<file path="src/rtl/card_pkg.sv">
// card_pkg -- shared definitions for the hand dealer.
//   dealState_t : dealer FSM states (IDLE, SCORE, FULL)
//   CARD_MIN/CARD_MAX : range of the card code (A=1 .. K=13)
//   MAX_CARDS   : hand capacity
//   card_value  : card code -> scoring value 0..9 (10/J/Q/K count as 0)
//   mod10       : reduce a 0..27 hand sum to a 0..9 score
package card_pkg;

  typedef enum logic [1:0] {
    IDLE,
    SCORE,
    FULL
  } dealState_t;

  localparam logic [3:0] CARD_MIN  = 4'd1;
  localparam logic [3:0] CARD_MAX  = 4'd13;
  localparam logic [1:0] MAX_CARDS = 2'd3;

  function automatic logic [3:0] card_value(input logic [3:0] cardCode);
    logic [3:0] v;
    v = '0;
    if (cardCode >= 4'd1 && cardCode <= 4'd9) v = cardCode;
    return v;
  endfunction

  // Sum never exceeds 27, so two conditional subtractions are enough.
  function automatic logic [3:0] mod10(input logic [4:0] sum);
    logic [4:0] r;
    if (sum >= 5'd20)      r = sum - 5'd20;
    else if (sum >= 5'd10) r = sum - 5'd10;
    else                   r = sum;
    return r[3:0];
  endfunction

endpackage

</file>
<file path="src/rtl/card_counter.sv">
// card_counter -- free-running draw counter cycling CARD_MIN..CARD_MAX.
//   clock  : rising-edge clock
//   resetb : asynchronous active-low reset, loads CARD_MIN
//   out    : current draw value, always 1..13
module card_counter
  import card_pkg::*;
(
  input  logic       clock,
  input  logic       resetb,
  output logic [3:0] out
);

  // ">=" also pulls any out-of-range value back into the cycle.
  always_ff @(posedge clock or negedge resetb) begin
    if (!resetb)              out <= CARD_MIN;
    else if (out >= CARD_MAX) out <= CARD_MIN;
    else                      out <= out + 4'd1;
  end

endmodule

</file>
<file path="src/rtl/hand_dealer.sv">
// hand_dealer -- deals up to three cards from a free-running draw counter
// and keeps a mod-10 hand score.
//   clock, resetb : rising-edge clock, asynchronous active-low reset
//   deal_req      : level-sampled request to draw one card
//   hand_clear    : empty the hand (wins over deal_req)
//   card_valid    : one-cycle pulse when new card and score are stable
//   card          : last dealt card (0 = none)
//   slot1..slot3  : held cards, 0 = empty; same code as the 7-seg decoders
//   card_count    : cards held, 0..3
//   score         : hand score 0..9
//   hand_full     : card_count == 3
//   deal_err      : one-cycle pulse for a request refused on a full hand
module hand_dealer
  import card_pkg::*;
(
  input  logic       clock,
  input  logic       resetb,
  input  logic       deal_req,
  input  logic       hand_clear,
  output logic       card_valid,
  output logic [3:0] card,
  output logic [3:0] slot1,
  output logic [3:0] slot2,
  output logic [3:0] slot3,
  output logic [1:0] card_count,
  output logic [3:0] score,
  output logic       hand_full,
  output logic       deal_err
);

  dealState_t state;
  logic [3:0] drawCard;
  logic [4:0] scoreSum;

  card_counter drawCounter (
    .clock  (clock),
    .resetb (resetb),
    .out    (drawCard)
  );

  // Slots are already updated when SCORE is entered, so the sum reads them directly.
  always_comb begin
    scoreSum = 5'(card_value(slot1)) + 5'(card_value(slot2)) + 5'(card_value(slot3));
  end

  // Derived from a register only; no input reaches it combinationally.
  assign hand_full = (card_count == MAX_CARDS);

  always_ff @(posedge clock or negedge resetb) begin
    if (!resetb) begin
      state      <= IDLE;
      card       <= '0;
      slot1      <= '0;
      slot2      <= '0;
      slot3      <= '0;
      card_count <= '0;
      score      <= '0;
      card_valid <= 1'b0;
      deal_err   <= 1'b0;
    end else begin
      card_valid <= 1'b0;
      deal_err   <= 1'b0;
      if (hand_clear) begin
        state      <= IDLE;
        card       <= '0;
        slot1      <= '0;
        slot2      <= '0;
        slot3      <= '0;
        card_count <= '0;
        score      <= '0;
      end else begin
        case (state)
          IDLE: begin
            if (deal_req) begin
              card <= drawCard;
              case (card_count)
                2'd0:    slot1 <= drawCard;
                2'd1:    slot2 <= drawCard;
                2'd2:    slot3 <= drawCard;
                default: ;
              endcase
              card_count <= card_count + 2'd1;
              state      <= SCORE;
            end
          end
          SCORE: begin
            score      <= mod10(scoreSum);
            card_valid <= 1'b1;
            state      <= (card_count == MAX_CARDS) ? FULL : IDLE;
          end
          FULL: begin
            if (deal_req) deal_err <= 1'b1;
          end
          default: state <= IDLE;
        endcase
      end
    end
  end

endmodule

</file>
<file path="config.mk">
export PLATFORM = asap7
export DESIGN_NAME = hand_dealer
export DESIGN_NICKNAME = d
export VERILOG_FILES = /design/src/rtl/card_pkg.sv /design/src/rtl/card_counter.sv /design/src/rtl/hand_dealer.sv
export SDC_FILE = /design/constraint.sdc
export NUM_CORES = 1
export LEC_CHECK = 0
export BUFFER_PORTS_ARGS = -buffer_cell BUFx2_ASAP7_75t_R
export CAP_MARGIN = 20
export CELL_PAD_IN_SITES_DETAIL_PLACEMENT = 1
export CELL_PAD_IN_SITES_GLOBAL_PLACEMENT = 1
export CORE_MARGIN = 2.5
export CORE_UTILIZATION = 35
export CORNER = WC
export DETAILED_ROUTE_END_ITERATION = 12
export PLACE_DENSITY = 0.67
export SLEW_MARGIN = 30
export SYNTH_ARGS = -nofsm -noshare
export SYNTH_HDL_FRONTEND = slang
export SYNTH_SLANG_ARGS = --single-unit
</file>
<file path="constraint.sdc">
# times in ps, capacitances in fF
create_clock -name clock -period 710 [get_ports clock]
set_input_delay 142 -clock clock [delete_from_list [all_inputs] [get_ports clock]]
set_output_delay 142 -clock clock [all_outputs]
set_load 3 [all_outputs]
</file>
=== After elaboration in Yosys (flattened, before gate mapping) ===
Cells that the tools add are included.

* Register bits: 30
* Bits in latches: 0
* Memory bits (writable): 0
* ROM bits: 0
* Input bits: 4
* Output and inout bits: 25
* Logic and storage cells: 83
* Memories kept: 0

* Add/sub/neg operators: 6
* $mul: 0
* Divide/modulo/power cells: 0
* Magnitude comparators: 9
* Equality and inequality tests: 7
* Shift-type cells: 0
* Multiplexer cells: 35
* Bitwise gates (word level): 0
* Reduce and logical (&&, ||, !) cells: 16

{| class="wikitable"
|+ Operators with widths
! cell !! count
|-
| 2-to-1 mux 4 bit || 23
|-
| >= comparator 4 x 1 -> 1 bit, second input constant || 3
|-
| less-or-equal comparator 4 bit, second input constant || 3
|-
| 2-to-1 mux 2 bit || 6
|-
| nonzero test 2 bit || 6
|-
| AND reduction 3 bit || 3
|-
| == test 2 bit, second input constant || 3
|-
| one-hot mux 2 bit (3 select lines) || 1
|-
| adder 4 x 4 -> 5 bit || 1
|-
| adder 5 x 4 -> 5 bit || 1
|-
| >= comparator 5 x 4 -> 1 bit, second input constant || 1
|-
| >= comparator 5 bit, second input constant || 1
|-
| 2-to-1 mux 1 bit || 5
|-
| adder 4 x 1 -> 4 bit, second input constant || 1
|-
| == test 2 x 1 -> 1 bit, second input constant || 2
|-
| >= comparator 4 bit, second input constant || 1
|-
| logical NOT 2 bit || 2
|-
| AND reduction 2 bit || 2
|-
| subtractor 4 x 3 -> 4 bit, second input constant || 1
|-
| subtractor 4 bit, second input constant || 1
|-
| logical AND 1 bit || 3
|-
| != test 3 bit, second input constant || 1
|-
| adder 2 x 1 -> 2 bit, second input constant || 1
|-
| != test 2 bit, second input constant || 1
|}

=== Depth between registers and ports, before layout ===
Gate-level depths: netlist of the first run.

* Word-level depth: 10
* Depth in mapped cells: 13
* Gate-level depth less buffers: 12

=== Modules after synthesis ===
Synthesis of the first run repeated with hierarchy kept, for this count alone.

* Cell total of the unflattened synthesis: 205
* Area total of the unflattened synthesis: 27.002 um2

{| class="wikitable"
|+ By module, submodules not included
! module !! instances !! cells an instance !! area an instance (um2) !! seq. area each (um2)
|-
| hand_dealer || 1 || 184 || 23.824 || 9.856
|-
| card_counter || 1 || 21 || 3.178 || 1.516
|}

=== Least setup slack after synthesis of the first run ===
OpenSTA, ideal clock, no wires.

* Path type: register -> register
* From: reg slot1[1]
* To: reg score[1]
* Library setup time: 38.8 ps
* Data arrival time: 662.7 ps
* Data required time: 671.2 ps
* Setup slack: 8.5 ps
* Cell stages (with the launch flop): 11
* Buffers on the path: 0
* Period minus slack after synthesis: 701.5 ps
* Cells stage by stage: DFFASRHQNx1 -> INVx1 -> AND2x2 -> FAx1 -> NOR2x1 -> FAx1 -> INVx1 -> OR3x1 -> AO21x1 -> AND4x1 -> OAI22x1

* Word-level cells in the longest chain between the ends: 10
* Elaborated cells between the ends (all ways): 14
* Those cells by class: 4 x add/sub; 4 x order compare; 5 x mux; 1 x reduce/logical

{| class="wikitable"
|+ RTL lines
! item !! RTL line !! RTL
|-
| from (decl) || hand_dealer.sv:22 || <nowiki>output logic [3:0] slot1,</nowiki>
|-
| from (signal assigned) || hand_dealer.sv:77 || <nowiki>2'd0: slot1 <= drawCard;</nowiki>
|-
| >= comparator 4 x 1 -> 1 bit or less-or-equal comparator 4 bit (tied branches) || card_pkg.sv:22 || <nowiki>if (cardCode >= 4'd1 && cardCode <= 4'd9) v = cardCode;</nowiki>
|-
| logical AND 1 bit || card_pkg.sv:22 ||
|-
| 2-to-1 mux 4 bit * || card_pkg.sv:22 ||
|-
| adder 4 x 4 -> 5 bit * || hand_dealer.sv:43 || <nowiki>scoreSum = 5'(card_value(slot1)) + 5'(card_value(slot2)) + 5'(card_value(slot3));</nowiki>
|-
| adder 5 x 4 -> 5 bit * || hand_dealer.sv:43 ||
|-
| subtractor 4 bit or >= comparator 5 x 4 -> 1 bit (tied branches) || card_pkg.sv:30 || <nowiki>else if (sum >= 5'd10) r = sum - 5'd10;</nowiki>
|-
| 2-to-1 mux 4 bit || card_pkg.sv:30 ||
|-
| 2-to-1 mux 4 bit * || card_pkg.sv:29 || <nowiki>if (sum >= 5'd20) r = sum - 5'd20;</nowiki>
|-
| 2-to-1 mux 4 bit * || hand_dealer.sv:72 || <nowiki>case (state)</nowiki>
|-
| 2-to-1 mux 4 bit * || hand_dealer.sv:63 || <nowiki>if (hand_clear) begin</nowiki>
|-
| to (signal assigned) || hand_dealer.sv:87 || <nowiki>score <= mod10(scoreSum);</nowiki>
|-
| to (decl) || hand_dealer.sv:26 || <nowiki>output logic [3:0] score,</nowiki>
|}

Every way passes the cells marked *; elsewhere a longest branch is shown, timed or not. The select of a mux whose other input is x is not followed.
A chain may end at the register's enable or synchronous reset.

=== Worst setup path in the final report of the first run ===
* From: reg slot1[2]
* To: reg score[1]

Same word-level chain as after synthesis.

==> metrics.log, run 1 <==
[metrics] required time reported for the critical path endpoint: 753 ps
[metrics] RePlAce Congestion: 0.518
[metrics] most common cell after layout, fill and taps aside: BUFx2_ASAP7_75t_R
[metrics] crit path launch: slot1[2]$_DFFE_PN0P_
[metrics] post-CTS setup-driven buffer insertion count: 0
[metrics] share of the clock period used by the worst path after layout: 91.1%
[metrics] proportion of synthesized chip area in sequential cells: 41.8%
[metrics] number of antenna-violating nets in the routed design: 0
[metrics] smallest hold slack: 64.8 ps
[metrics] Vias/cell: 5.56
[metrics] sequential standard cell area: 11.4 um^2
[metrics] maximum fanout along the worst path: 6
[metrics] Seq pwr share: 39.7%
[metrics] type of element capturing the critical path: flop
[metrics] Worst Setup Slack, final: 62.9 ps
[metrics] Syn Area/Cell: 0.132 um^2
[metrics] aggregate routed wire length: 531 um
[metrics] maximum root-to-sink buffer count: 2
[metrics] maximum achievable frequency: 1550 MHz
[metrics] Worst Setup Slack post-DPL: 67.2 ps
[metrics] setup repair after global routing missed its margin: no
[metrics] area of the die: 191 um^2
[metrics] Syn-to-layout area delta: 14.3%
[metrics] final max-slew violation count: 0
[metrics] Net Sw Frac: 38.0%
[metrics] number of nets in the layout: 254
[metrics] post-synthesis instance total: 206
[metrics] via count of the first global-routing pass: 1704
[metrics] cell-by-cell listing of the critical path: INVx1, AND2x2, FAx1, INVx1, FAx1, XNOR2x1, XNOR2x1, OR3x1, AO21x1, AND4x1, OAI22x1
[metrics] minimum clock period: 647 ps
[metrics] DPL Wire Length: 431 um
[metrics] internal power summed over all cells: 0.0000445 W
[metrics] largest voltage drop on the vdd net: 0.623 mV
[metrics] DRC viols: 0
[metrics] dominant cell type by area after synthesis: DFFASRHQNx1_ASAP7_75t_R
[metrics] clock tree from TritonCTS: done
[metrics] number of setup violations in the final report: 0
[metrics] fraction of layout instances using a drive strength above 1: 35.9%
[metrics] total number of vias: 1706
[metrics] measured slew at the worst slew-check pin: 192 ps
[metrics] Mapped Area: 27.2 um^2
[metrics] pin count of the biggest net entering global routing: 31
[metrics] cells resized by post-CTS repair: 0
[metrics] gr ovfl total: 0
[metrics] Layout Utilization: 42.5%
[metrics] worst skew pair latency: 73 ps
[metrics] worst clock skew on the final layout: 5.92 ps
[metrics] Rows: 31
[metrics] Yosys top cell area share: 41.8%
[metrics] global-route wire length before repair: 862 um
[metrics] count of distinct cell types in the synthesized netlist: 31
[metrics] CTS clock-pin slew for the worst setup and hold paths: 40 ps
[metrics] number of top-level pins: 29
[metrics] number of buffers created by CTS: 5
[metrics] max incr delay on CP: 112 ps
[metrics] die extent in y: 13.8 um
[metrics] initial DRC count: 31
[metrics] combinational power share: 32.8%
[metrics] Power Dens Cells: 2330 nW/um^2
[metrics] startpoint-to-endpoint class of the critical path: flop to flop
[metrics] highest-count cells in the layout ignoring fill and taps: BUFx2_ASAP7_75t_R, INVx1_ASAP7_75t_R, DFFASRHQNx1_ASAP7_75t_R, TIEHIx1_ASAP7_75t_R, NAND2x1_ASAP7_75t_R
[metrics] TritonRoute pass-1 iters: 2
[metrics] setup TNS: 0 ps
[metrics] kind of start point of the critical path: flop
[metrics] Hold WC Path Type: input port to asynchronous set/reset pin
[metrics] WL/cell: 1.73 um
[metrics] switching power total: 0.0000275 W
[metrics] static power due to leakage: 323 nW
[metrics] status: finished clean
[metrics] max-capacitance violation count: 0
[metrics] fill cell total of the finished layout: 474
[metrics] slowest cell on the critical path: DFFASRHQNx1_ASAP7_75t_R
[metrics] area of the multi-input gates: 11.6 um^2
[metrics] level count of the clock H-tree: 2
[metrics] clk sinks: 30
[metrics] number of buffers inserted for hold repair after clock tree synthesis: 0
[metrics] GRT Util Overall: 3.51%
[metrics] Arrival @ worst endpoint: 690 ps
[metrics] ant diodes: 0
[metrics] Final Hold Viols: 0
[metrics] Syn. warnings: 1
[metrics] Port Buffers: 28
[metrics] reg-to-reg startpoint: slot1[2]$_DFFE_PN0P_
[metrics] Clock Power Share: 27.5%
[metrics] Root Buffer Master: BUFx2_ASAP7_75t_R
[metrics] die extent in x: 13.8 um
[metrics] Slew Limit Headroom: 39.9%
[metrics] starting density of the core: 37.1%
[metrics] flip-flop and latch count after synthesis: 30
[metrics] area of the placeable core: 73.2 um^2
[metrics] biggest area contributors in the synthesized netlist: DFFASRHQNx1_ASAP7_75t_R, NAND2x1_ASAP7_75t_R, OA211x2_ASAP7_75t_R, INVx1_ASAP7_75t_R, BUFx2_ASAP7_75t_R
## cell usage after synthesis
master / number
INVx1_ASAP7_75t_R: 36
XOR2x2_ASAP7_75t_R: 2
NOR2x2_ASAP7_75t_R: 1
NAND2x1_ASAP7_75t_R: 23
OAI21x1_ASAP7_75t_R: 1
AND4x1_ASAP7_75t_R: 3
MAJx2_ASAP7_75t_R: 1
OAI22x1_ASAP7_75t_R: 1
AO22x2_ASAP7_75t_R: 1
BUFx3_ASAP7_75t_R: 8
FAx1_ASAP7_75t_R: 5
AO22x1_ASAP7_75t_R: 2
OR3x1_ASAP7_75t_R: 2
XNOR2x1_ASAP7_75t_R: 2
INVx6_ASAP7_75t_R: 1
AND2x2_ASAP7_75t_R: 9
AO21x1_ASAP7_75t_R: 7
OR2x2_ASAP7_75t_R: 5
AND3x4_ASAP7_75t_R: 1
OA211x2_ASAP7_75t_R: 16
NOR2x1_ASAP7_75t_R: 3
AOI21x1_ASAP7_75t_R: 3
TIEHIx1_ASAP7_75t_R: 1
BUFx2_ASAP7_75t_R: 21
AO32x1_ASAP7_75t_R: 2
NAND3x1_ASAP7_75t_R: 1
DFFASRHQNx1_ASAP7_75t_R: 30
OA31x2_ASAP7_75t_R: 2
INVx2_ASAP7_75t_R: 4
OA21x2_ASAP7_75t_R: 6
AND3x1_ASAP7_75t_R: 6
## worst paths after layout
check                                          endpoint  slack, ps  cells past startpoint
setup / recovery                   score[1]$_DFFE_PN0P_         63                     11
hold reg to reg                    score[1]$_DFFE_PN0P_         85                      1
setup reg to reg                   score[1]$_DFFE_PN0P_         63                     11
hold / removal                     slot3[0]$_DFFE_PN0P_         65                      1
max in group asynchronous  drawCounter.out[0]$_DFF_PN1_        510                      3
min in group clock            card_count[0]$_DFFE_PN0P_         74                      2
## metrics by stage
step	instances	area, um^2	total power [W]
floorplan	235	28.5	0.0000496
global placement	298	30.2	0.0000529
detailed placement	298	30.2	0.0000531
CTS	305	30.7	0.0000728
global route	307	31.1	0.0000761
finish	307	31.1	0.0000723
## per-layer routing
metal / routed length [um] / global-route usage, %
M7: 0 / 0
M6: 0 / 0
M5: 17 / 1.12
M4: 34 / 1.63
M3: 284 / 7.74
M2: 194 / 6.46
## area by class of cell
type	count	area share, %
clock buffer	7	1.64
inverter	41	6.19
multi-input combinational	105	37.4
sequential	30	36.6
tap	62	5.82
tie	30	4.22
timing repair buffer	32	8.16
## sequential cells by signal, indices dropped and copies added (netlist names)
name             flops
card                 4
drawCounter.out      4
score                4
slot1                4
slot2                4
slot3                4
card_count           2
state                2
card_valid           1
deal_err             1
## power by group through the flow
stage | Combinational, W | Clock, W | Sequential (W)
detailed placement | 0.0000236 | 0 | 0.0000295
global placement | 0.0000235 | 0 | 0.0000295
global route | 0.0000254 | 0.0000219 | 0.0000289
finish | 0.0000237 | 0.0000199 | 0.0000287
CTS | 0.0000237 | 0.0000204 | 0.0000288
floorplan | 0.0000203 | 0 | 0.0000293
## worst max-delay path, delay by kind of cell (launching register included)
family	cells	cell delay, ps
buffers and inverters	2	70
AND/OR/NAND/NOR	3	120
adder cells (fa/ha/maj)	2	153
flip-flops	1	112
XOR/XNOR	2	107
AO/OA/AOI/OAI	2	53
## cells by family (layout without fill, tap and decap cells)
family	Yosys count	in the layout	share of synthesized area [%]
adders and majority gates	6	6	4.24
AOI/OAI and AO/OA	41	41	17.6
xor gates and xnor gates	4	4	2.47
DFF	30	30	41.8
and+or+nand+nor	54	54	18.4
other	1	30	0.161
buffers and inverters	70	80	15.3
(Power assumes the default switching activity.)
==> inputs of run 2 (changes only) <==
CORE_UTILIZATION = 46   (was 35)
PLACE_DENSITY = 0.84   (was 0.67)
==> run 2 against run 1 <==
Net effect: design area shrank 0.70%; critical path depth did not move; maximum frequency is 0.52% higher; worst hold slack got worse by 13 ps; count of clock-buffer cells in the layout stayed put; flip-flop and latch count unchanged; critical path type unchanged.
==> metrics.log, run 2 (synthesized netlist as in run 1, its figures left out) <==
[metrics] Slew Limit Headroom: 40.3% (+0.41 points)
[metrics] die extent in y: 12.7 um (-8.2%)
[metrics] Syn-to-layout area delta: 13.5%
[metrics] initial DRC count: 46 (+48%)
[metrics] Final Instance Count excl. Fillers: 300 (-2.3%)
[metrics] Arrival @ worst endpoint: 685 ps (-4 ps)
[metrics] Vias/cell: 5.68 (+2.2%)
[metrics] DRC viols: 0 (unchanged)
[metrics] via count of the first global-routing pass: 1669 (-2.1%)
[metrics] RePlAce Congestion: 0.545 (+5.1%)
[metrics] share of the clock period used by the worst path after layout: 90.7% (-0.47 points)
[metrics] die extent in x: 12.7 um (-8.2%)
[metrics] Final Hold Viols: 0 (unchanged)
[metrics] CTS clock-pin slew for the worst setup and hold paths: 45 ps (+5 ps)
[metrics] Power Dens Cells: 2380 nW/um^2 (+2.3%)
[metrics] cell depth of the worst setup path: 11 (unchanged)
[metrics] maximum achievable frequency: 1550 MHz (+0.52%)
[metrics] Port Buffers: 28 (unchanged)
[metrics] clock tree from TritonCTS: done
[metrics] Non-Filler Cell Area, Final: 30.9 um^2 (-0.70%)
[metrics] setup TNS: 0 ps (unchanged)
[metrics] startpoint-to-endpoint class of the critical path: flop to flop
[metrics] final max-slew violation count: 0 (unchanged)
[metrics] cells resized by post-CTS repair: 0 (unchanged)
[metrics] Rows: 27 (-13%)
[metrics] terminus of the critical flop-to-flop path: score[1]$_DFFE_PN0P_
[metrics] level count of the clock H-tree: 2 (unchanged)
[metrics] number of cells traversed by the worst register-to-register path: 11 (unchanged)
[metrics] gr ovfl total: 0 (unchanged)
[metrics] highest-count cells in the layout ignoring fill and taps: BUFx2_ASAP7_75t_R, INVx1_ASAP7_75t_R, DFFASRHQNx1_ASAP7_75t_R, TIEHIx1_ASAP7_75t_R, NAND2x1_ASAP7_75t_R
[metrics] kind of start point of the critical path: flop
[metrics] required time reported for the critical path endpoint: 752 ps (about the same)
[metrics] crit path to: score[1]$_DFFE_PN0P_
[metrics] slowest cell on the critical path: DFFASRHQNx1_ASAP7_75t_R
[metrics] maximum fanout along the worst path: 6 (unchanged)
[metrics] maximum root-to-sink buffer count: 2 (unchanged)
[metrics] number of buffers inserted for hold repair after clock tree synthesis: 0 (unchanged)
[metrics] type of element capturing the critical path: flop
[metrics] number of buffers created by CTS: 5 (unchanged)
[metrics] register-to-register setup slack: 66 ps (+3 ps)
[metrics] max incr delay on CP: 114 ps (+2 ps)
[metrics] Buf+Inv Stages, Crit Path: 2 (unchanged)
[metrics] crit path launch: slot1[2]$_DFFE_PN0P_
[metrics] fraction of layout instances using a drive strength above 1: 36.2% (+0.26 points)
[metrics] most common cell after layout, fill and taps aside: BUFx2_ASAP7_75t_R
[metrics] GRT Util Overall: 3.89% (+0.38 points)
[metrics] DPL Wire Length: 397 um (-8.0%)
[metrics] number of top-level pins: 29 (unchanged)
[metrics] number of instances in the placed design: 290 (-2.7%)
[metrics] largest voltage drop on the vdd net: 0.699 mV (+12%)
[metrics] number of nets in the layout: 254 (unchanged)
[metrics] reg-to-reg startpoint: slot1[2]$_DFFE_PN0P_
[metrics] routed length on M3: 260 um (-8.5%)
[metrics] starting density of the core: 49.0% (+12 points)
[metrics] M4 layer wire length in the routed design: 45 um (+32%)
[metrics] worst skew pair latency: 75 ps (+2 ps)
[metrics] TritonRoute pass-1 iters: 2 (unchanged)
[metrics] area post-placement: 30.0 um^2 (-0.77%)
[metrics] max-capacitance violation count: 0 (unchanged)
[metrics] area of the die: 161 um^2 (-16%)
[metrics] delay-heaviest family, CP: adder cells
[metrics] Layout Utilization: 55.6% (+13 points)
[metrics] static power due to leakage: 323 nW (-0.11%)
[metrics] WL M2: 183 um (-5.7%)
[metrics] number of antenna-violating nets in the routed design: 0 (unchanged)
[metrics] WL/cell: 1.67 um (-3.6%)
[metrics] total number of vias: 1704 (-0.12%)
[metrics] Hold WC Path Type: input port to asynchronous set/reset pin
[metrics] area of the placeable core: 55.5 um^2 (-24%)
[metrics] global-route wire length before repair: 813 um (-5.7%)
[metrics] measured slew at the worst slew-check pin: 191 ps (-1.32 ps)
[metrics] Root Buffer Master: BUFx2_ASAP7_75t_R
[metrics] cell-by-cell listing of the critical path: INVx1, AND2x2, FAx1, INVx1, FAx1, XNOR2x1, XNOR2x1, OR3x1, AO21x1, AND4x1, OAI22x1
[metrics] pin count of the biggest net entering global routing: 31 (unchanged)
[metrics] status: finished clean
[metrics] worst clock skew on the final layout: 7.43 ps (+1.51 ps)
[metrics] ant diodes: 0 (unchanged)
[metrics] clk sinks: 30 (unchanged)
[metrics] minimum clock period: 644 ps (-3.36 ps)
[metrics] post-CTS setup-driven buffer insertion count: 0 (unchanged)
[metrics] number of setup violations in the final report: 0 (unchanged)
[metrics] setup repair after global routing missed its margin: no
[metrics] aggregate routed wire length: 500 um (-5.8%)
## run 2: layout make-up
cell class	instances	area, um^2
Timing Repair Buffer	32	2.48
Clock buffer	7	0.510
Clock inverter	1	0.0729
Fill cell	420	24.6
Multi-Input combinational cell	105	11.6
Sequential cell	30	11.4
Tie cell	30	1.31
Inverter	41	1.92
Tap cell	54	1.57
## run 2: power breakdown
part | leakage [nW] | switching (W) | internal, W | total (W)
clock network | 7.66 | 0.0000131 | 0.00000819 | 0.0000213
registers | 60.4 | 0.00000155 | 0.0000271 | 0.0000287
logic | 255 | 0.0000137 | 0.00000960 | 0.0000235
total | 323 | 0.0000283 | 0.0000448 | 0.0000735
## run 2: how the worst min path moves through the flow
stage	start	end	slack [ps]
4_1_cts	hand_clear	card_count[0]$_DFFE_PN0P_	69
3_3_place_gp	score[1]$_DFFE_PN0P_	score[1]$_DFFE_PN0P_	85
2_1_floorplan	score[1]$_DFFE_PN0P_	score[1]$_DFFE_PN0P_	79
6_report	resetb	card[1]$_DFFE_PN0P_	52
3_5_place_dp	score[1]$_DFFE_PN0P_	score[1]$_DFFE_PN0P_	85
5_1_grt	resetb	card_count[1]$_DFFE_PN0P_	44
## run 2: per-stage QoR
step,setup WS [ps],hold WS [ps],total power (W)
finish,66.3,51.9,0.0000735
global route,36.2,44.4,0.0000770
CTS,63.7,69.0,0.0000738
detailed placement,72.6,84.6,0.0000529
global placement,88.9,84.9,0.0000526
floorplan,8.50,79.4,0.0000496
## run 2: layer usage
metal / track usage, % / part of all wire, % / vias up
M1: - / - / 665
M2: 7.66 / 37 / 946
M3: 7.96 / 52 / 70
M4: 2.10 / 9.0 / 23
M5: 1.17 / 2.2 / 0
M6: 0 / 0 / 0
M7: 0 / 0 / -
==> inputs of run 3 (changes only) <==
CORE_ASPECT_RATIO = 0.75   (was default)
==> run 3 against run 2 <==
Net effect: cell count is 3.0% lower; design area down 0.66%; global-route usage rose by 0.14 points; highest routed layer unchanged; count of clock-buffer cells in the layout shrank 1.
==> metrics.log, run 3 (synthesized netlist as in run 1, its figures left out) <==
[metrics] delay-heaviest family, CP: adder cells
[metrics] post-CTS setup-driven buffer insertion count: 0 (unchanged)
[metrics] number of top-level pins: 29 (unchanged)
[metrics] reg-to-reg startpoint: slot2[2]$_DFFE_PN0P_
[metrics] fraction of layout instances using a drive strength above 1: 35.9% (-0.26 points)
[metrics] Hold WC Path Type: input port to asynchronous set/reset pin
[metrics] routed length on M3: 244 um (-6.2%)
[metrics] level count of the clock H-tree: 2 (unchanged)
[metrics] number of buffers inserted for hold repair after clock tree synthesis: 0 (unchanged)
[metrics] most common cell after layout, fill and taps aside: INVx1_ASAP7_75t_R
[metrics] type of element capturing the critical path: flop
[metrics] CTS clock-pin slew for the worst setup and hold paths: 46 ps (about the same)
[metrics] Power Dens Cells: 2470 nW/um^2 (+3.7%)
[metrics] number of setup violations in the final report: 0 (unchanged)
[metrics] max incr delay on CP: 109 ps (-6 ps)
[metrics] fill cell total of the finished layout: 401 (-4.5%)
[metrics] worst clock skew on the final layout: 6.91 ps (-0.518 ps)
[metrics] WL/cell: 1.78 um (+6.6%)
[metrics] die extent in x: 13.9 um (+9.4%)
[metrics] number of cells traversed by the worst register-to-register path: 11 (unchanged)
[metrics] maximum achievable frequency: 1550 MHz (about the same)
[metrics] Arrival @ worst endpoint: 689 ps (+3 ps)
[metrics] DRC viols: 0 (unchanged)
[metrics] initial DRC count: 70 (+52%)
[metrics] gr ovfl total: 0 (unchanged)
[metrics] Root Buffer Master: BUFx2_ASAP7_75t_R
[metrics] static power due to leakage: 324 nW (+0.44%)
[metrics] worst skew pair latency: 75 ps (about the same)
[metrics] pin count of the biggest net entering global routing: 31 (unchanged)
[metrics] Slew Limit Headroom: 39.7% (-0.60 points)
[metrics] die extent in y: 11.7 um (-8.1%)
[metrics] startpoint-to-endpoint class of the critical path: flop to flop
[metrics] required time reported for the critical path endpoint: 756 ps (+4 ps)
[metrics] RePlAce Congestion: 0.533 (-2.1%)
[metrics] clk sinks: 30 (unchanged)
[metrics] maximum fanout along the worst path: 6 (unchanged)
[metrics] register-to-register setup slack: 67 ps (about the same)
[metrics] area of the multi-input gates: 11.6 um^2 (unchanged)
[metrics] setup repair after global routing missed its margin: no
[metrics] highest-count cells in the layout ignoring fill and taps: INVx1_ASAP7_75t_R, BUFx2_ASAP7_75t_R, DFFASRHQNx1_ASAP7_75t_R, TIEHIx1_ASAP7_75t_R, NAND2x1_ASAP7_75t_R
[metrics] power after layout: 0.0000757 W (+3.0%)
[metrics] starting density of the core: 49.7% (+0.76 points)
[metrics] cells resized by post-CTS repair: 0 (unchanged)
[metrics] ant diodes: 0 (unchanged)
[metrics] total number of vias: 1775 (+4.2%)
[metrics] Final Hold Viols: 0 (unchanged)
[metrics] setup TNS: 0 ps (unchanged)
[metrics] Buf+Inv Stages, Crit Path: 2 (unchanged)
[metrics] clock tree from TritonCTS: done
[metrics] slowest cell on the critical path: FAx1_ASAP7_75t_R
[metrics] status: finished clean
[metrics] M4 layer wire length in the routed design: 55 um (+22%)
[metrics] global-route wire length before repair: 836 um (+2.8%)
[metrics] Syn-to-layout area delta: 12.8%
[metrics] maximum root-to-sink buffer count: 2 (unchanged)
[metrics] WL M2: 205 um (+12%)
[metrics] number of nets in the layout: 254 (unchanged)
[metrics] largest voltage drop on the vdd net: 1.20 mV (+72%)
[metrics] area of the placeable core: 54.7 um^2 (-1.5%)
[metrics] Vias/cell: 6.10 (+7.4%)
[metrics] final max-slew violation count: 0 (unchanged)
[metrics] number of buffers created by CTS: 5 (unchanged)
[metrics] sequential standard cell area: 11.4 um^2 (unchanged)
[metrics] share of the clock period used by the worst path after layout: 90.6% (about the same)
[metrics] Port Buffers: 28 (unchanged)
[metrics] terminus of the critical flop-to-flop path: score[1]$_DFFE_PN0P_
[metrics] aggregate routed wire length: 517 um (+3.4%)
[metrics] number of antenna-violating nets in the routed design: 0 (unchanged)
[metrics] DPL Wire Length: 405 um (+2.0%)
[metrics] via count of the first global-routing pass: 1691 (+1.3%)
[metrics] measured slew at the worst slew-check pin: 193 ps (+1.91 ps)
[metrics] area of the die: 162 um^2 (+0.49%)
[metrics] GRT Util Overall: 4.03% (+0.14 points)
[metrics] cell-by-cell listing of the critical path: INVx1, AND2x2, FAx1, INVx1, FAx1, XNOR2x1, XNOR2x1, OR3x1, AO21x1, AND4x1, OAI22x1
[metrics] TritonRoute pass-1 iters: 3 (+1)
[metrics] kind of start point of the critical path: flop
[metrics] max-capacitance violation count: 0 (unchanged)
[metrics] minimum clock period: 643 ps (-0.553 ps)
[metrics] Rows: 23 (-15%)
-- run 3: cell types whose count changed in the layout (fill, tap and decap cells not counted), sizes merged --
cell / change
BUF: -1
-- run 3: layer usage --
metal / GRT usage, % / vias up / part of all wire, %
M7: 0 / - / 0
M6: 0 / 0 / 0
M5: 0.925 / 0 / 2.3
M4: 2.16 / 21 / 11
M3: 7.63 / 98 / 47
M2: 8.93 / 993 / 40
M1: - / 663 / -
-- run 3: how the worst max path moves through the flow --
| stage | from | slack (ps) | depth (start not counted) | endpoint |
|---|---|---|---|---|
| after global routing | slot2[2]$_DFFE_PN0P_ | 38 | 11 | score[1]$_DFFE_PN0P_ |
| final | slot2[2]$_DFFE_PN0P_ | 67 | 11 | score[1]$_DFFE_PN0P_ |
| after global placement | slot1[3]$_DFFE_PN0P_ | 89 | 10 | score[1]$_DFFE_PN0P_ |
| after detailed placement | slot1[2]$_DFFE_PN0P_ | 66 | 11 | score[1]$_DFFE_PN0P_ |
| after floorplan | slot1[1]$_DFFE_PN0P_ | 8 | 10 | score[1]$_DFFE_PN0P_ |
| after CTS | slot2[2]$_DFFE_PN0P_ | 61 | 11 | score[1]$_DFFE_PN0P_ |
-- run 3: cell type report --
class / count / area share, %
sequential: 30 / 37.1
clock buffer: 6 / 1.76
multi-input combinational: 105 / 37.9
inverter: 41 / 6.28
clock inverter: 1 / 0.238
tie: 30 / 4.28
timing repair buffer: 32 / 8.08
tap: 46 / 4.37
-- run 3: worst register-to-register path: stages (launching register included) --
cell and delay (ps):
DFFASRHQNx1_ASAP7_75t_R 106, INVx1_ASAP7_75t_R 33, AND2x2_ASAP7_75t_R 41, FAx1_ASAP7_75t_R 109
INVx1_ASAP7_75t_R 40, FAx1_ASAP7_75t_R 42, XNOR2x1_ASAP7_75t_R 45, XNOR2x1_ASAP7_75t_R 63
OR3x1_ASAP7_75t_R 56, AO21x1_ASAP7_75t_R 33, AND4x1_ASAP7_75t_R 26, OAI22x1_ASAP7_75t_R 21
-- run 3: report_power, final --
part | switching [W] | internal [W] | leakage (nW)
logic | 0.0000138 | 0.00000960 | 255
clock network | 0.0000136 | 0.00000980 | 9.08
registers | 0.00000157 | 0.0000271 | 60.4
total | 0.0000289 | 0.0000465 | 324
-- run 3: stage by stage --
stage               utilization, %  worst slack, ps  hold WS (ps)  std cells  area [um^2]
floorplan                        -             8.50          79.4        235         28.5
global placement              54.4             88.8          84.3        282         29.8
detailed placement            54.4             66.2          85.9        282         29.8
CTS                           55.6             61.5          68.4        289         30.4
global route                  56.1             38.3          52.5        291         30.7
finish                        56.1             66.8          60.1        291         30.7
